[config.mk]
export PLATFORM = ihp-sg13g2
export DESIGN_NAME = lorenz_dac_spi
export DESIGN_NICKNAME = d
export VERILOG_FILES = /design/src/rtl/lorenz_dac_spi.sv
export SDC_FILE = /design/constraint.sdc
export NUM_CORES = 1
export LEC_CHECK = 0
export ABC_AREA = 1
export BUFFER_PORTS_ARGS = -buffer_cell sg13g2_buf_2
export CAP_MARGIN = 20
export CORE_UTILIZATION = 49
export DETAILED_ROUTE_END_ITERATION = 12
export PLACE_DENSITY = 0.78
export SLEW_MARGIN = 20
export SYNTH_ARGS = -nofsm -noshare
export SYNTH_HDL_FRONTEND = slang
export SYNTH_SLANG_ARGS = --single-unit
[constraint.sdc]
create_clock -name CLOCK_50 -period 1.56 [get_ports CLOCK_50]
set_clock_uncertainty 0.1 [all_clocks]
set_input_delay 0.312 -clock CLOCK_50 [delete_from_list [all_inputs] [get_ports CLOCK_50]]
set_output_delay 0.312 -clock CLOCK_50 [all_outputs]
set_load 0.005 [all_outputs]
[src/rtl/lorenz_dac_spi.sv]
// Lorenz integrator output stage: converts two selected 7.20 states to 12-bit
// offset-binary codes and ships them to a dual-channel SPI DAC, then pulses LDAC_n.
module lorenz_dac_spi #(
  parameter logic [1:0]         CHAN_A_SEL = 2'd0,
  parameter logic [1:0]         CHAN_B_SEL = 2'd2,
  parameter logic signed [27:0] OFFSET_A   = 28'sd0,
  parameter logic signed [27:0] OFFSET_B   = 28'sd26214400,
  parameter int                 SHIFT      = 14,
  parameter int                 CLK_DIV    = 2,
  parameter int                 CS_GAP     = 2,
  parameter int                 LDAC_W     = 2
) (
  input  logic               CLOCK_50,
  input  logic               reset,
  input  logic               sample_valid,
  input  logic signed [26:0] X_K,
  input  logic signed [26:0] Y_K,
  input  logic signed [26:0] Z_K,
  output logic               CS_n,
  output logic               SCK,
  output logic               MOSI,
  output logic               LDAC_n,
  output logic               busy,
  output logic [7:0]         overrun_cnt
);

  localparam logic [2:0] ST_IDLE    = 3'd0;
  localparam logic [2:0] ST_LOAD    = 3'd1;
  localparam logic [2:0] ST_SHIFT_A = 3'd2;
  localparam logic [2:0] ST_GAP_A   = 3'd3;
  localparam logic [2:0] ST_SHIFT_B = 3'd4;
  localparam logic [2:0] ST_GAP_B   = 3'd5;
  localparam logic [2:0] ST_LATCH   = 3'd6;

  localparam logic [15:0] PH_LAST   = 16'(2 * CLK_DIV - 1);
  localparam logic [15:0] PH_HIGH   = 16'(CLK_DIV);
  localparam logic [15:0] GAP_LAST  = 16'(CS_GAP - 1);
  localparam logic [15:0] LDAC_LAST = 16'(LDAC_W - 1);

  logic [2:0]  state_r, state_s;
  logic [15:0] cnt_r, cnt_s;
  logic [3:0]  bit_r, bit_s;
  logic [15:0] word_a_r, word_b_r;
  logic        cs_n_s, sck_s, mosi_s, ldac_n_s, busy_s;

  function automatic logic signed [26:0] pick_state(input logic [1:0] sel,
                                                     input logic signed [26:0] x,
                                                     input logic signed [26:0] y,
                                                     input logic signed [26:0] z);
    logic signed [26:0] v;
    case (sel)
      2'd0:    v = x;
      2'd1:    v = y;
      default: v = z;
    endcase
    return v;
  endfunction

  // Offset, floor-shift and clamp to [-2048, 2047]; +2048 is just an MSB flip.
  function automatic logic [11:0] dac_code(input logic signed [26:0] v,
                                           input logic signed [27:0] off);
    logic signed [27:0] d;
    logic signed [27:0] s;
    logic [11:0]        code;
    d = $signed({v[26], v}) - off;
    s = d >>> SHIFT;
    if (s > 28'sd2047) begin
      code = 12'hFFF;
    end else if (s < -28'sd2048) begin
      code = 12'h000;
    end else begin
      code = {~s[11], s[10:0]};
    end
    return code;
  endfunction

  // Frame sequencer: next state, bit index and per-state cycle counter.
  always_comb begin
    state_s = state_r;
    cnt_s   = cnt_r;
    bit_s   = bit_r;
    case (state_r)
      ST_IDLE: begin
        if (sample_valid) begin
          state_s = ST_LOAD;
        end else begin
          state_s = ST_IDLE;
        end
      end
      ST_LOAD: begin
        state_s = ST_SHIFT_A;
        cnt_s   = 16'd0;
        bit_s   = 4'd0;
      end
      ST_SHIFT_A, ST_SHIFT_B: begin
        if (cnt_r == PH_LAST) begin
          cnt_s = 16'd0;
          if (bit_r == 4'd15) begin
            state_s = (state_r == ST_SHIFT_A) ? ST_GAP_A : ST_GAP_B;
            bit_s   = 4'd0;
          end else begin
            bit_s = bit_r + 4'd1;
          end
        end else begin
          cnt_s = cnt_r + 16'd1;
        end
      end
      ST_GAP_A: begin
        if (cnt_r == GAP_LAST) begin
          state_s = ST_SHIFT_B;
          cnt_s   = 16'd0;
          bit_s   = 4'd0;
        end else begin
          cnt_s = cnt_r + 16'd1;
        end
      end
      ST_GAP_B: begin
        if (cnt_r == GAP_LAST) begin
          state_s = ST_LATCH;
          cnt_s   = 16'd0;
        end else begin
          cnt_s = cnt_r + 16'd1;
        end
      end
      ST_LATCH: begin
        if (cnt_r == LDAC_LAST) begin
          state_s = ST_IDLE;
          cnt_s   = 16'd0;
        end else begin
          cnt_s = cnt_r + 16'd1;
        end
      end
      default: begin
        state_s = ST_IDLE;
        cnt_s   = 16'd0;
        bit_s   = 4'd0;
      end
    endcase
  end

  // Output values decoded from the next state so the pins are registered but cycle-aligned.
  always_comb begin
    cs_n_s   = 1'b1;
    sck_s    = 1'b0;
    mosi_s   = 1'b0;
    ldac_n_s = (state_s != ST_LATCH);
    busy_s   = (state_s != ST_IDLE);
    if (state_s == ST_SHIFT_A) begin
      cs_n_s = 1'b0;
      sck_s  = (cnt_s >= PH_HIGH);
      mosi_s = word_a_r[4'd15 - bit_s];
    end else if (state_s == ST_SHIFT_B) begin
      cs_n_s = 1'b0;
      sck_s  = (cnt_s >= PH_HIGH);
      mosi_s = word_b_r[4'd15 - bit_s];
    end else begin
      cs_n_s = 1'b1;
    end
  end

  // State, captured words, output pins and overrun counter.
  always_ff @(posedge CLOCK_50) begin
    if (!reset) begin
      state_r     <= ST_IDLE;
      cnt_r       <= 16'd0;
      bit_r       <= 4'd0;
      word_a_r    <= 16'd0;
      word_b_r    <= 16'd0;
      CS_n        <= 1'b1;
      SCK         <= 1'b0;
      MOSI        <= 1'b0;
      LDAC_n      <= 1'b1;
      busy        <= 1'b0;
      overrun_cnt <= 8'd0;
    end else begin
      state_r <= state_s;
      cnt_r   <= cnt_s;
      bit_r   <= bit_s;
      CS_n    <= cs_n_s;
      SCK     <= sck_s;
      MOSI    <= mosi_s;
      LDAC_n  <= ldac_n_s;
      busy    <= busy_s;
      if (state_r == ST_IDLE && sample_valid) begin
        word_a_r <= {4'h7, dac_code(pick_state(CHAN_A_SEL, X_K, Y_K, Z_K), OFFSET_A)};
        word_b_r <= {4'hF, dac_code(pick_state(CHAN_B_SEL, X_K, Y_K, Z_K), OFFSET_B)};
      end
      if (sample_valid && state_r != ST_IDLE && overrun_cnt != 8'hFF) begin
        overrun_cnt <= overrun_cnt + 8'd1;
      end
    end
  end

endmodule

### Word level (Yosys, flattened, before mapping)

Index checks and enable logic that the tools add are counted.

| storage, ports and cells | value |
|---|---|
| register bits after elaboration | 62 |
| latch bits | 0 |
| memory bits (writable) | 0 |
| memory bits (read-only) | 0 |
| input bits | 84 |
| memories kept | 0 |

| operators by class | value |
|---|---|
| $add $sub $neg | 5 |
| multipliers | 0 |
| div/mod/pow operators | 0 |
| magnitude comparators | 6 |
| eq/ne operators | 13 |
| shift operators | 0 |
| mux-type cells | 29 |
| bitwise logic cells | 2 |
| reduce and logical (&&, ||, !) cells | 9 |

Operators with widths:

| kind | count |
|---|---|
| 12-bit two-way mux | 4 |
| 16-bit one-hot mux with 3 select lines | 1 |
| 16-bit two-way mux | 2 |
| 27-bit by 26-bit subtractor with 28-bit output, second input constant | 1 |
| 3-bit two-way mux | 6 |
| 3-bit one-hot mux with 6 select lines | 1 |
| 16-bit by 1-bit adder with 16-bit output, second input constant | 1 |
| 16-bit by 1-bit equality test with 1-bit output, second input constant | 1 |
| 16-bit by 2-bit equality test with 1-bit output, second input constant | 1 |
| 16-bit by 2-bit >= comparator with 1-bit output, second input constant | 1 |
| 14-bit by 12-bit greater-than comparator with 1-bit output, second input constant | 1 |
| 14-bit by 12-bit < comparator with 1-bit output, second input constant | 1 |
| 13-bit by 12-bit greater-than comparator with 1-bit output, second input constant | 1 |
| 13-bit by 12-bit < comparator with 1-bit output, second input constant | 1 |
| 3-bit equality test, second input constant | 4 |
| 4-bit two-way mux | 3 |
| 4-bit one-hot mux with 3 select lines | 1 |
| 3-bit by 2-bit equality test with 1-bit output, second input constant | 3 |
| 1-bit two-way mux | 9 |
| 8-bit by 1-bit adder with 8-bit output, second input constant | 1 |
| 1-bit binary-select mux with 4-bit select | 2 |
| 8-bit != test, second input constant | 1 |
| 3-bit nonzero test | 2 |
| 3-bit OR reduction | 2 |
| other kinds (10) | 13 |

### Depth between registers and ports, before layout

| depth | value |
|---|---|
| depth after elaboration | 9 |
| depth in mapped cells | 17 |

### Worst setup path before layout

No wires, ideal clock.

| path | value |
|---|---|
| path kind | reg-to-reg |
| start point | register cnt_r[1] |
| end point | register SCK |
| library setup time | 0.121 ns |
| arrival time | 1.435 ns |
| required time | 1.339 ns |
| setup slack | -0.096 ns |
| cell stages (with the launch flop) | 18 |
| cells stage by stage | dfrbpq_1 -> nand2_2 -> inv_2 -> nand3_1 -> nor2_2 -> nand2_2 -> nor2_2 -> nand2_2 -> nor2b_2 -> nand3_1 -> nor2b_2 -> nand3_1 -> nand2_2 -> nand2_2 -> nand2_2 -> nand3_1 -> nor2_1 -> nor2_1 |

| between the ends | value |
|---|---|
| word-level cells in the longest chain between the ends | 6 |
| elaborated cells on any way between the ends | 16 |
| those cells by class | add/sub: 1; order compare: 1; eq/ne: 4; mux: 10 |

Ends and longest elaborated chain:

| item | RTL line | text |
|---|---|---|
| start, declared | 41 | `logic [15:0] cnt_r, cnt_s;` |
| start signal, assigned | 177 | `cnt_r <= cnt_s;` |
| 16-bit by 1-bit adder with 16-bit output, or another cell as far along | n/a |  |
| 16-bit two-way mux, or another cell as far along | 96 | `if (cnt_r == PH_LAST) begin` |
| 16-bit one-hot mux with 3 select lines or 3-bit one-hot mux with 6 select lines (tied branches) | 82 | `case (state_r)` |
| 16-bit by 2-bit >= comparator with 1-bit output or 3-bit equality test (tied branches) | 150, 154, 152 |  |
| 1-bit two-way mux | 152 | `end else if (state_s == ST_SHIFT_B) begin` |
| 1-bit two-way mux * | 148 | `if (state_s == ST_SHIFT_A) begin` |
| end signal, assigned | 180 | `SCK <= sck_s;` |
| end, declared | 20 | `output logic SCK,` |

Mark *: on every way between the ends. The rest lies on a longest branch, timed or not.
A chain may end at the register's enable or synchronous reset.

### Worst setup path in the final report

| path | value |
|---|---|
| start point | register cnt_r[0] |
| end point | register SCK |

Same word-level chain as after synthesis.

==> results_dict.tcl <==
set metrics [dict create \
    routabilityCongestion 0.510 \
    r2r_slack_ns -0.22 \
    n_tap_cell 0 \
    seq_area_frac_synth_pct 47.5 \
    place_inst 667 \
    grt_usage_pct 8.43 \
    period_minus_slack_ns 1.78 \
    setup_tns_ns -0.939 \
    synth.area.top_cells "dfrbpq_1, nor2_1, nand2_1" \
    first_pass_iters 5 \
    arrival_ns 1.90 \
    relSlewSlack_pct 91.8 \
    num_rows 29 \
    cts.sinks 61 \
    rr_startpoint "cnt_r[0]$_SDFF_PN0_" \
    routed_via_density 5.14 \
    grt_start_max_net_pins 17 \
    hold_path.class "input pin to register" \
    wl_per_cell_um 18.1 \
    failed_checks "fanout limit, setup timing" \
    drt_wl_total_um 13100 \
    initial_core_util_pct 50.9 \
    cp-start-kind "register" \
    dieWidth_um 148 \
    fin_area_mm2 0.00870 \
    setup_viol 8 \
    grt_setup_unrepaired "yes" \
    dpl_cell_area_mm2 0.00781 \
    synthCells 469 \
    path_class "register to register" \
    drt_iter0_markers 262 \
    fin_ws_ns -0.219 \
    n_fill_cell 635 \
    grt_pass1_vias 3630 \
    netlist_area_mm2 0.00629 \
    antenna_found_initial 0 \
    diodes 0 \
    wl_metal2_um 7330 \
    max-vdd-ir-drop_mv 7.92 \
    drive_gt1_share_pct 19.9 \
    wl_metal4_um 677 \
    fin_nets 795 \
    ys.warnings.count 1 \
    p_per_area_mw_per_mm2 462 \
    r2r_end "SCK$_SDFF_PN0_" \
    finalNonFillerCells 724 \
    dr_wl_metal3_um 5100 \
    cts_root_buf "buf_4" \
    worst_r2r_path_depth 18 \
    grt_overflow_total 0 \
    utilization_pct 70.4 \
    netlist-cell-type-count 25 \
    drv_fanout 1 \
    ys_ff_latch 61 \
    grt_pass1_wl_um 21400 \
    area_growth_pct 38.2 \
    cts_buffer_depth 2 \
    die_h_um 148 \
    worstSkewPairLatency_ns 0.34 \
    drv_cap 0 \
    cp.required_ns 1.68 \
    cts_tree "built" \
    drv_slew 0 \
    post-route-period-util_pct 114 \
    yosys.area.top_type "dfrbpq_1" \
    endpoint_kind "register" \
    worst-path-max-fanout 3 \
    synth_top_area_share_pct 47.5 \
    worstMarginPinSlew_ns 0.207 \
    syn_avg_cell_area_um2 13.4 \
    cts-buffers-inserted 17 \
    leakage_uw 0.272 \
    vias 3724 \
    ant_nets 0 \
    fmax_mhz 562 \
    drcViolationCount 0 \
    fp.coreArea_mm2 0.0124 \
    holdPathStages 2 \
    die_area_mm2 0.0220 \
    status "finished, violations left" \
    cts_hold_buf 0 \
    dp_slack_ns -0.193 \
    htreeDepth 4 \
    hold-path-endpoint "word_a_r[11]$_SDFFE_PN0P_" \
    io_buffers 41 \
    hp-start "X_K[26]" \
    ios 97 \
    hold_violations 0 \
    path_clk_slew_ns 0.03 \
    dp_hpwl_um 9620 \
]
[Yosys cell counts, drive strengths merged]
cell type	n
o21ai	36
nand4	3
nand2b	17
nor2b	11
nor2	82
a21o	1
a22oi	6
nand3	43
buf	12
inv	55
nand3b	1
a21oi	48
and2	3
or2	1
nand2	75
dfrbpq	61
tiehi	1
xor2	3
nor3	10
[worst max-delay path by stage]
stage	start	endpoint	depth (start not counted)
2_1_floorplan	cnt_r[0]$_SDFF_PN0_	SCK$_SDFF_PN0_	17
3_3_place_gp	cnt_r[6]$_SDFF_PN0_	MOSI$_SDFF_PN0_	15
3_5_place_dp	cnt_r[9]$_SDFF_PN0_	MOSI$_SDFF_PN0_	16
4_1_cts	cnt_r[1]$_SDFF_PN0_	SCK$_SDFF_PN0_	17
5_1_grt	cnt_r[0]$_SDFF_PN0_	SCK$_SDFF_PN0_	18
6_report	cnt_r[0]$_SDFF_PN0_	SCK$_SDFF_PN0_	18
[per-stage QoR]
| stage | hold slack, ns | total power, µW |
|---|---|---|
| detailed placement | 0.190 | 2630 |
| finish | 0.0351 | 4020 |
| floorplan | 0.175 | 2480 |
| CTS | 0.0238 | 4010 |
| global route | 0.0152 | 4180 |
| global placement | 0.185 | 2620 |
[cell type report]
cell class,instances,area [µm²],share of cell area [%]
Clock inverter,3,16.3,0.188
Inverter,55,310,3.57
Multi-Input combinational cell,340,3050,35.0
Timing Repair Buffer,175,1410,16.2
Sequential cell,61,3000,34.5
Clock buffer,29,479,5.51
Tie cell,61,443,5.09
[logic make-up after synthesis]
logic type / Yosys count / share of synthesized area [%]
other: 1 / 0.115
XOR/XNOR: 3 / 0.692
flip-flops: 61 / 47.5
AO/OA/AOI/OAI: 91 / 13.3
AND/OR/NAND/NOR: 246 / 32.0
buffers and inverters: 67 / 6.34
[state kept, by name (all words and copies together) (netlist names)]
| signal | cells |
|---|---|
| busy | 1 |
| CS_n | 1 |
| state_r | 3 |
| word_b_r | 13 |
| cnt_r | 16 |
| MOSI | 1 |
| SCK | 1 |
| word_a_r | 12 |
| bit_r | 4 |
| LDAC_n | 1 |
| overrun_cnt | 8 |
[critical path, cell delays in order, from the launching register on]
cell,delay [ns]
dfrbpq_2,0.19
nand2_2,0.07
inv_2,0.04
nand3_1,0.10
nor2_2,0.10
nand2_2,0.06
nor2_2,0.08
nand2_2,0.06
nor2b_2,0.07
nand3_1,0.16
buf_1,0.12
nand2_2,0.04
nand2_2,0.05
nand2_2,0.04
nand3_1,0.08
nor2b_1,0.07
nand3_1,0.10
nor2_1,0.09
nor2_1,0.04
[timing repair]
action	4_1_cts	5_1_grt
setup buffers	18	12
pin swaps	12	19
cloned	0	0
gates resized for setup	14	47
setup endpoints to repair	7	38
[per-layer routing]
layer   share of wire (%)  up-vias  track usage (%)
Metal1                  -     2008                -
Metal3                 39      124             12.1
Metal5              0.069        -                0
Metal4                5.2        2           0.0210
Metal2                 56     1590             22.9
[report_power, final]
| part | switching (µW) | internal [µW] |
|---|---|---|
| clock network | 494 | 865 |
| registers | 28.8 | 2210 |
| logic | 258 | 167 |
| total | 781 | 3240 |
[cells in the final DEF, fill, tap and decap left out, drive strengths merged]
cell and count:
buf 204, nor2 82, nand2 75, tiehi 61
dfrbpq 61, inv 58, a21oi 48, nand3 43
o21ai 36, nand2b 17, nor2b 11, nor3 10
a22oi 6, xor2 3, and2 3, nand4 3
or2 1, nand3b 1, a21o 1
Note: power is estimated with default switching activity, not from simulation.
